File: src/rtl/fifo_pkg.sv
// Shared definitions for the single-clock FIFO family: read-mode constants and
// the pointer/count width derived from a depth.
package fifo_pkg;

    localparam int FIFO_STD  = 0;
    localparam int FIFO_FWFT = 1;

    // Address bits plus one wrap bit, so a full FIFO is distinguishable from empty.
    function automatic int ptr_width(input int depth);
        return $clog2(depth) + 1;
    endfunction

endpackage

File: src/rtl/param_sync_fifo_if.sv
// Handshake, data and status bundle between a FIFO user (master) and the FIFO (slave).
interface param_sync_fifo_if
    import fifo_pkg::*;
#(
    parameter int DATA_WIDTH = 8,
    parameter int MEM_DEPTH  = 8
);
    localparam int PTR_WIDTH = ptr_width(MEM_DEPTH);

    logic                  i_winc;
    logic [DATA_WIDTH-1:0] i_wdata;
    logic                  i_rinc;
    logic                  i_clr_err;
    logic [DATA_WIDTH-1:0] o_rdata;
    logic                  o_full;
    logic                  o_empty;
    logic                  o_afull;
    logic                  o_aempty;
    logic [PTR_WIDTH-1:0]  o_count;
    logic                  o_ovf;
    logic                  o_udf;

    modport master (
        output i_winc, i_wdata, i_rinc, i_clr_err,
        input  o_rdata, o_full, o_empty, o_afull, o_aempty, o_count, o_ovf, o_udf
    );

    modport slave (
        input  i_winc, i_wdata, i_rinc, i_clr_err,
        output o_rdata, o_full, o_empty, o_afull, o_aempty, o_count, o_ovf, o_udf
    );

endinterface

File: src/rtl/fifo_mem.sv
// Register-array storage: synchronous write port, combinational read port.
module fifo_mem #(
    parameter int DATA_WIDTH = 8,
    parameter int MEM_DEPTH  = 8
) (
    input  logic                         clk,
    input  logic                         we,
    input  logic [$clog2(MEM_DEPTH)-1:0] waddr,
    input  logic [DATA_WIDTH-1:0]        wdata,
    input  logic [$clog2(MEM_DEPTH)-1:0] raddr,
    output logic [DATA_WIDTH-1:0]        rdata
);

    logic [DATA_WIDTH-1:0] mem [MEM_DEPTH];

    always_ff @(posedge clk) begin
        if (we) begin
            mem[waddr] <= wdata;
        end
    end

    assign rdata = mem[raddr];

endmodule

File: src/rtl/param_sync_fifo.sv
// Single-clock FIFO with occupancy count, almost-full/empty flags, sticky
// overflow/underflow errors and selectable registered or fall-through read.
module param_sync_fifo
    import fifo_pkg::*;
#(
    parameter int DATA_WIDTH = 8,
    parameter int MEM_DEPTH  = 8,
    parameter int AF_LEVEL   = MEM_DEPTH - 2,
    parameter int AE_LEVEL   = 2,
    parameter int FWFT       = FIFO_STD
) (
    input  logic              i_clk,
    input  logic              i_rst,
    param_sync_fifo_if.slave  bus
);

    localparam int PTR_WIDTH = ptr_width(MEM_DEPTH);
    localparam int AW        = PTR_WIDTH - 1;

    if ((MEM_DEPTH < 2) || ((MEM_DEPTH & (MEM_DEPTH - 1)) != 0)) begin : g_bad_depth
        $error("param_sync_fifo: MEM_DEPTH must be a power of 2 and at least 2");
    end
    if (!((AE_LEVEL > 0) && (AE_LEVEL < AF_LEVEL) && (AF_LEVEL <= MEM_DEPTH))) begin : g_bad_levels
        $error("param_sync_fifo: need 0 < AE_LEVEL < AF_LEVEL <= MEM_DEPTH");
    end

    logic [PTR_WIDTH-1:0]  wptr;
    logic [PTR_WIDTH-1:0]  rptr;
    logic [PTR_WIDTH-1:0]  count;
    logic [PTR_WIDTH-1:0]  count_nxt;
    logic                  full_q;
    logic                  empty_q;
    logic                  afull_q;
    logic                  aempty_q;
    logic                  ovf_q;
    logic                  udf_q;
    logic                  wr_en;
    logic                  rd_en;
    logic [DATA_WIDTH-1:0] mem_rdata;

    // Acceptance uses the registered flags, so same-cycle traffic on the other
    // side never rescues a write into a full or a read from an empty FIFO.
    assign wr_en     = bus.i_winc & ~full_q;
    assign rd_en     = bus.i_rinc & ~empty_q;
    assign count_nxt = count + PTR_WIDTH'(wr_en) - PTR_WIDTH'(rd_en);

    fifo_mem #(
        .DATA_WIDTH (DATA_WIDTH),
        .MEM_DEPTH  (MEM_DEPTH)
    ) u_mem (
        .clk   (i_clk),
        .we    (wr_en),
        .waddr (wptr[AW-1:0]),
        .wdata (bus.i_wdata),
        .raddr (rptr[AW-1:0]),
        .rdata (mem_rdata)
    );

    always_ff @(posedge i_clk) begin
        if (i_rst) begin
            wptr     <= '0;
            rptr     <= '0;
            count    <= '0;
            full_q   <= 1'b0;
            empty_q  <= 1'b1;
            afull_q  <= 1'b0;
            aempty_q <= 1'b1;
            ovf_q    <= 1'b0;
            udf_q    <= 1'b0;
        end else begin
            if (wr_en) wptr <= wptr + 1'b1;
            if (rd_en) rptr <= rptr + 1'b1;
            count    <= count_nxt;
            full_q   <= (count_nxt == PTR_WIDTH'(MEM_DEPTH));
            empty_q  <= (count_nxt == '0);
            afull_q  <= (count_nxt >= PTR_WIDTH'(AF_LEVEL));
            aempty_q <= (count_nxt <= PTR_WIDTH'(AE_LEVEL));
            // Set has priority over clear.
            ovf_q    <= (bus.i_winc & full_q)  | (ovf_q & ~bus.i_clr_err);
            udf_q    <= (bus.i_rinc & empty_q) | (udf_q & ~bus.i_clr_err);
        end
    end

    if (FWFT == FIFO_FWFT) begin : g_fwft
        // Head word is shown directly; forced to zero while empty so the
        // unreset array never leaks onto the output.
        assign bus.o_rdata = empty_q ? '0 : mem_rdata;
    end else begin : g_std
        logic [DATA_WIDTH-1:0] rdata_q;
        always_ff @(posedge i_clk) begin
            if (i_rst) begin
                rdata_q <= '0;
            end else if (rd_en) begin
                rdata_q <= mem_rdata;
            end
        end
        assign bus.o_rdata = rdata_q;
    end

    assign bus.o_full   = full_q;
    assign bus.o_empty  = empty_q;
    assign bus.o_afull  = afull_q;
    assign bus.o_aempty = aempty_q;
    assign bus.o_count  = count;
    assign bus.o_ovf    = ovf_q;
    assign bus.o_udf    = udf_q;

endmodule

File: src/flat_wrapper.sv
// flat-port wrapper written by rule: the top's interface ports become plain ports
module param_sync_fifo_flat import fifo_pkg::*;
#(
    parameter int DATA_WIDTH = 8,
    parameter int MEM_DEPTH  = 8,
    parameter int AF_LEVEL   = MEM_DEPTH - 2,
    parameter int AE_LEVEL   = 2,
    parameter int FWFT       = FIFO_STD
)
  (i_clk, i_rst, bus_i_winc, bus_i_wdata, bus_i_rinc, bus_i_clr_err, bus_o_rdata, bus_o_full, bus_o_empty, bus_o_afull, bus_o_aempty, bus_o_count, bus_o_ovf, bus_o_udf);
  param_sync_fifo_if #(.DATA_WIDTH(DATA_WIDTH), .MEM_DEPTH(MEM_DEPTH)) bus_i ();
  input  logic i_clk;
  input  logic i_rst;
  input wire logic [$bits(bus_i.i_winc)-1:0] bus_i_winc;
  input wire logic [$bits(bus_i.i_wdata)-1:0] bus_i_wdata;
  input wire logic [$bits(bus_i.i_rinc)-1:0] bus_i_rinc;
  input wire logic [$bits(bus_i.i_clr_err)-1:0] bus_i_clr_err;
  output wire logic [$bits(bus_i.o_rdata)-1:0] bus_o_rdata;
  output wire logic [$bits(bus_i.o_full)-1:0] bus_o_full;
  output wire logic [$bits(bus_i.o_empty)-1:0] bus_o_empty;
  output wire logic [$bits(bus_i.o_afull)-1:0] bus_o_afull;
  output wire logic [$bits(bus_i.o_aempty)-1:0] bus_o_aempty;
  output wire logic [$bits(bus_i.o_count)-1:0] bus_o_count;
  output wire logic [$bits(bus_i.o_ovf)-1:0] bus_o_ovf;
  output wire logic [$bits(bus_i.o_udf)-1:0] bus_o_udf;
  assign bus_i.i_winc = bus_i_winc;
  assign bus_i.i_wdata = bus_i_wdata;
  assign bus_i.i_rinc = bus_i_rinc;
  assign bus_i.i_clr_err = bus_i_clr_err;
  assign bus_o_rdata = bus_i.o_rdata;
  assign bus_o_full = bus_i.o_full;
  assign bus_o_empty = bus_i.o_empty;
  assign bus_o_afull = bus_i.o_afull;
  assign bus_o_aempty = bus_i.o_aempty;
  assign bus_o_count = bus_i.o_count;
  assign bus_o_ovf = bus_i.o_ovf;
  assign bus_o_udf = bus_i.o_udf;
  param_sync_fifo #(.DATA_WIDTH(DATA_WIDTH), .MEM_DEPTH(MEM_DEPTH), .AF_LEVEL(AF_LEVEL), .AE_LEVEL(AE_LEVEL), .FWFT(FWFT)) u_core (.i_clk(i_clk), .i_rst(i_rst), .bus(bus_i));
endmodule
File: config.mk
export PLATFORM = ihp-sg13g2
export DESIGN_NAME = param_sync_fifo_flat
export DESIGN_NICKNAME = d
export VERILOG_FILES = /design/src/rtl/fifo_pkg.sv /design/src/rtl/param_sync_fifo_if.sv /design/src/rtl/fifo_mem.sv /design/src/rtl/param_sync_fifo.sv /design/src/flat_wrapper.sv
export SDC_FILE = /design/constraint.sdc
export NUM_CORES = 1
export LEC_CHECK = 0
export CELL_PAD_IN_SITES_DETAIL_PLACEMENT = 0
export CELL_PAD_IN_SITES_GLOBAL_PLACEMENT = 2
export CORE_MARGIN = 20
export CORE_UTILIZATION = 47
export DETAILED_ROUTE_END_ITERATION = 16
export DONT_BUFFER_PORTS = 1
export GPL_ROUTABILITY_DRIVEN = 0
export GPL_TIMING_DRIVEN = 0
export PLACE_DENSITY_LB_ADDON = 0.1
export RECOVER_POWER = 25
export SLEW_MARGIN = 20
export SYNTH_ARGS = -nofsm -noshare
export SYNTH_HDL_FRONTEND = slang
export SYNTH_HIERARCHICAL = 1
export SYNTH_SLANG_ARGS = --single-unit
File: constraint.sdc
create_clock -name i_clk -period 1.45 [get_ports i_clk]
set_input_delay 0.29 -clock i_clk [delete_from_list [all_inputs] [get_ports i_clk]]
set_output_delay 0.29 -clock i_clk [all_outputs]
set_load 0.005 [all_outputs]
==> results.md, run 1 <==
* Max H-tree Level at 4
* Area delta synth->final at 16.7%
* DP HPWL at 8300 um
* Crit share post-route at roughly nine tenths
* WP data required at between 1.5 and 2 ns
* Logic pwr share at 13.3%
* First-pass GRT wire length at 17700 um
* Final worst-path setup slack at 0.130 ns
* Design Power at 6.50 mW
* TritonCTS Buffers at 17
* Yosys warning count at 5
* Mapped Cells at 295
* Hold WS at about 0.077 ns
* Mean Syn Cell Area at 25.3 um^2
* Post-synth cell types at 32
* Switching power at roughly 1.1 mW
* Max-fanout violation count at 1
* Die width at about 170 um
* Clk pwr share at 22.6%
* Synth top cells by count: dfrbpq_1, mux2_1, nand2_1, nor2_1, mux4_1
* Congestion Overflow GR at 0
* Maximum vdd drop at about 6.5 mV
* CTS tree: built
* Drt wl/cell at 27.2 um
* Slew Limit Fails at 0
* RSZ-0062 raised after global routing: no
* DRC Markers at 0
* Die ar. at 27600 um^2
* Share of Yosys cell area claimed by the top area cell type at 57.7%
* Worst Tran Pin Value at around 0.3 ns
* Dpl ws at -0.0681 ns
* Initial antenna violation count at 0
* CP Class: reg2reg
* Antenna cells at 0
* Crit path launch type: flip-flop
* Share of cells above drive strength 1 at 11.2%
* Initial DRC count at 76
* Fin Clk Skew at 0.00203 ns
* Placed cell count at 390
* Clk sinks at 88
* Run status: complete, but fails checks
* Fin cells at 420
* Power Dens Cells at 746 nW/um^2
* Synth top area cells: dfrbpq_1, mux2_1, mux4_1, nand2_1, nor2_1
* CP Capture Type: flip-flop
* Yosys top cell by area: dfrbpq_1
* Int Power at 5.37 mW
* Detail-routed via count per cell at 5.49
* Layout Nets at 427
* Seq/Total Area, Yosys at slightly below 60%
* Number of global-route vias before repair at 2529
* CP peak stage delay at 0.29 ns
* Sequential power share at 64.1%
* Max transition margin at 87.8%
* FMAX at approximately 760 MHz
* Setup violations, final at 0
* Synth Register Bits at 88
* Worst-path maximum fanout at 8
* CTS Hold Bufs at 0
* Die height at 166 um
* Worst Path Arrival at 1.53 ns
* Port Buf Inserts at 0
* Antenna Nets Post-Route at 0
* I/O Pins at 31
* Switching share of power at 17.5%
* Clock network latency to the later pin of the worst-skew pair at ~0.34 ns
* First-pass DRT Iterations at 4
* Failing checks: fanout limit
* Total GRT Usage at 5.85%
* Clock Tree Buf Depth at 2
* Final critical-path required period at approximately 1.3 ns
* Core area at 15200 um^2
* Critical-path cell list: buf_8 > buf_16 > buf_2 > mux4_1 > mux2_1 > nand2_1 > a21oi_1
* Most frequent cell after synthesis: dfrbpq_1
* Leakage at 460 nW
* DR vias at 2305
* TAP cells at 0
* MaxCap Viol Count at 0
* Final Routed Wirelength at 11400 um
* Root buffer cell: buf_4
* Area of the mapped netlist at 7470 um^2
* Hold Crit Class: in2reg
* Rows at 32
* Ys flop type: dfrbpq_1
* Slowest stage cell on the critical path: mux4_1
* Final Hold Vio Count at 0
* Largest net degree at the start of global routing at 17
* Initial Util at 49.1%
* CTS clk-pin slew, worst paths at ~0.040 ns
==> placed cells by master, fill, tap and decap left out <==
cell type	n
buf_16	1
tiehi	88
or2_1	2
nor2b_2	1
nand2_2	1
nand3_1	3
a21oi_1	12
nand2b_2	4
nor4_1	1
nor2b_1	2
xor2_1	6
o21ai_1	2
buf_4	3
buf_2	5
nor2_1	18
nor3_2	1
inv_1	12
dfrbpq_1	88
buf_1	13
mux2_1	74
nor2_2	5
and4_1	2
nor3_1	2
a22oi_1	4
xnor2_1	4
nand2b_1	3
mux2_2	1
nand2_1	19
buf_8	25
mux4_1	16
nand4_1	1
and3_1	1
==> power groups by stage <==
stage               logic (mW)  clock network (mW)  registers (mW)
global route             0.956                1.59            4.22
floorplan                0.719                   0            4.14
detailed placement       0.866                   0            4.22
global placement         0.839                   0            4.21
finish                   0.865                1.47            4.17
CTS                      0.874                1.50            4.18
==> final cells by class <==
cell class,instances,area (um^2)
sequential,88,4310
tie,88,639
fill,781,6500
timing repair buffer,14,185
inverter,4,21.8
multi-input combinational,185,2880
clock inverter,8,43.5
clock buffer,17,392
buffer,16,241
==> repair_timing <==
action,in CTS,in global routing
endpoints found under the setup margin,5,40
setup buffers,0,5
pin swaps,0,5
gates resized for setup,1,0
==> routing by layer <==
layer   global-route usage, %  wire [um]  up-vias
Metal4                      0         10        0
Metal5                      0          0        -
Metal3                   9.38       5110        4
Metal1                      -          -     1296
Metal2                   14.6       6300     1005
==> sequential cells by signal, indices dropped and copies added, names as in the netlist <==
register / flops
u_core/bus.o_aempty: 1
u_core/bus.o_afull: 1
u_core/bus.o_ovf: 1
u_core/u_mem/mem: 64
u_core/bus.o_full: 1
u_core/wptr: 3
u_core/bus.o_empty: 1
u_core/bus.o_count: 4
u_core/bus.o_udf: 1
u_core/bus.o_rdata: 8
u_core/rptr: 3
==> path summary, 6_finish.rpt <==
kind	slack (ns)	startpoint	to	depth (start not counted)
max	0.13	u_core/rptr[2]$_SDFFE_PP0P_	u_core/bus.o_rdata[6]$_SDFFE_PP0P_	7
min	0.08	bus_i_wdata[0]	u_core/u_mem/mem[4][0]$_DFFE_PP_	1
max reg2reg	0.13	u_core/rptr[2]$_SDFFE_PP0P_	u_core/bus.o_rdata[6]$_SDFFE_PP0P_	7
min reg2reg	0.31	u_core/bus.o_rdata[5]$_SDFFE_PP0P_	u_core/bus.o_rdata[5]$_SDFFE_PP0P_	2
==> cell families after synthesis <==
kind of cell	count (synthesis)	share of synthesized area (%)
other cells	2	0.194
buf+inv	20	3.52
xor+xnor	10	1.94
compound gates	18	2.28
flops	88	57.7
mux	91	26.4
simple gates	66	7.94
==> critical path, delay by kind of cell (launching register included) <==
| kind | cells | cell delay [ns] |
|---|---|---|
| flip-flops | 1 | 0.21 |
| buffers and inverters | 3 | 0.42 |
| multiplexers | 2 | 0.45 |
| AND/OR/NAND/NOR | 1 | 0.05 |
| AO/OA/AOI/OAI | 1 | 0.07 |
==> per-stage QoR <==
stage / setup TNS [ns] / util, % / instance area (um^2)
2_1_floorplan: 0 / - / 8090
5_1_grt: 0 / 57.3 / 8710
4_1_cts: 0 / 56.5 / 8600
3_3_place_gp: 0 / 53.2 / 8090
3_5_place_dp: -1.97 / 53.6 / 8160
6_report: 0 / 57.3 / 8710
No activity file was read; power rests on OpenSTA's default activity.
==> inputs of run 2 (changes only) <==
==> constraint.sdc (replaced) <==
create_clock -name i_clk -period 1.45 [get_ports i_clk]
set_input_delay 0.0725 -clock i_clk [delete_from_list [all_inputs] [get_ports i_clk]]
set_output_delay 0.0725 -clock i_clk [all_outputs]
set_load 0.005 [all_outputs]
==> results.md, run 2 (synthesized netlist as in run 1, its figures left out) <==
* CTS tree: built
* Footprint of the multi-input gates at 2880 um^2
* Max-fanout violation count at 1
* TritonCTS Buffers at 17
* Metal2 wire length at 6490 um
* Fin Clk Skew at 0.00229 ns
* Leakage at approximately 450 nW
* Number of global-route vias before repair at 2570
* First-pass DRT Iterations at 4
* First-pass GRT wire length at 18200 um
* Largest Register: u_core/u_mem/mem
* CTS clk-pin slew, worst paths at 0.04 ns
* FMAX at 758 MHz
* Worst hold start: bus_i_rinc
* Die width at 166 um
* Total GRT Usage at approximately 6%
* Failing checks: fanout limit
* Layout Nets at 440
* RR Startpoint: u_core/rptr[2]$_SDFFE_PP0P_
* Root buffer cell: buf_4
* Dpl ws at -0.0619 ns
* CP Capture Type: flip-flop
* Metal4 routed WL at 38 um
* Fillers at 774
* Max H-tree Level at 4
* Final critical-path required period at 1.32 ns
* Antenna cells at 0
* Detail-routed via count per cell at 5.41
* Initial antenna violation count at 0
* Clock Tree Buf Depth at 2
* Finished Cell Area at 8930 um^2
* Slew Limit Fails at 0
* Clk sinks at 88
* CP Class: reg2reg
* Power Dens Cells at approximately 730 nW/um^2
* Cell area after placement at 8160 um^2
* Share of cells above drive strength 1 at 10.9%
* DP HPWL at about 8300 um
* Antenna Nets Post-Route at 0
* Final worst-path setup slack at 0.132 ns
* Rows at 32
* Worst Path Arrival at roughly 1.5 ns
* Max transition margin at 88.2%
* Crit path launch type: flip-flop
* Hold Crit Class: in2reg
* Design Power at 6.54 mW
* Clock network latency to the later pin of the worst-skew pair at 0.34 ns
* RSZ-0062 raised after global routing: no
* Final Routed Wirelength at 11600 um
* Core area at 15200 um^2
* Placed cell count at 390
* DRC Markers at 0
* Final Hold Vio Count at 0
* Max FFs per register at 64
* Initial DRC count at 87
* MaxCap Viol Count at 0
* Port Buf Inserts at 0
* Die ar. at 27600 um^2
* Routed wire length on Metal3 at around 5100 um
* Die height at 166 um
* Area delta synth->final at 19.5%
* I/O Pins at 31
* Most frequent cells in the layout: dfrbpq_1, tiehi, mux2_1
* WP data required at approximately 1.7 ns
* TAP cells at 0
* Drt wl/cell at 26.9 um
* R2r setup slk at 0.13 ns
* Run status: complete, but fails checks
* Crit share post-route at 90.9%
* Congestion Overflow GR at 0
* Fin cells at 433
* DR vias at 2344
* Maximum vdd drop at 6.55 mV
* Initial Util at 49.1%
* Setup crit start: u_core/rptr[2]$_SDFFE_PP0P_
* Storage cell area at 4310 um^2
* Worst-path maximum fanout at 8
* Largest net degree at the start of global routing at 17
* Hold WS at 0.0535 ns
* Worst Tran Pin Value at 0.297 ns
* Setup violations, final at 0
run 2: cell types whose count changed in the layout (fill, tap and decap cells not counted), sizes merged:
cell	before	now
dlygate4sd3	0	13
run 2: worst max-delay path: stages (launching register included):
cell      delay [ns]
dfrbpq_1        0.21
buf_8           0.12
buf_16          0.08
buf_2           0.21
mux4_1          0.29
mux2_1          0.16
nand2_1         0.05
a21oi_1         0.07
run 2: final timing paths:
| path | cells after the start | to |
|---|---|---|
| hold / removal | 4 | u_core/rptr[2]$_SDFFE_PP0P_ |
| setup / recovery | 7 | u_core/bus.o_rdata[6]$_SDFFE_PP0P_ |
| setup reg to reg | 7 | u_core/bus.o_rdata[6]$_SDFFE_PP0P_ |
| hold reg to reg | 2 | u_core/bus.o_rdata[5]$_SDFFE_PP0P_ |
run 2: power by group:
| group | internal, mW | switching (mW) |
|---|---|---|
| registers | 3.99 | 0.191 |
| logic | 0.549 | 0.351 |
| clock network | 0.849 | 0.616 |
| total | 5.38 | 1.16 |
run 2: layer usage:
| layer | track usage [%] | vias up | part of all wire (%) |
|---|---|---|---|
| Metal1 | - | 1322 | - |
| Metal2 | 15.2 | 1016 | 56 |
| Metal3 | 9.40 | 6 | 44 |
| Metal4 | 0 | 0 | 0.33 |
| Metal5 | 0 | - | 0 |
run 2: what timing repair did:
item | 4_1_cts | 5_1_grt
hold endpoints to repair | 74 | 0
endpoints found under the setup margin | 5 | 40
pin swaps | 0 | 5
hold buffers | 13 | 0
setup buffers | 0 | 5
resized for setup | 1 | 0
run 2: area by class of cell:
cell class              count  share of cell area [%]
tie cells                  88                    7.15
multi-input cells         185                    32.3
plain buffers              16                    2.70
inverters                   4                   0.244
clock inverters             8                   0.488
repair buffers             27                    4.45
clock buffers              17                    4.39
flip-flops and latches     88                    48.3
run 2: stage by stage:
stage | TNS (ns) | utilization, %
4_1_cts | 0 | 57.9
3_5_place_dp | -0.151 | 53.6
6_report | 0 | 58.7
3_3_place_gp | 0 | 53.2
2_1_floorplan | 0 | -
5_1_grt | 0 | 58.7
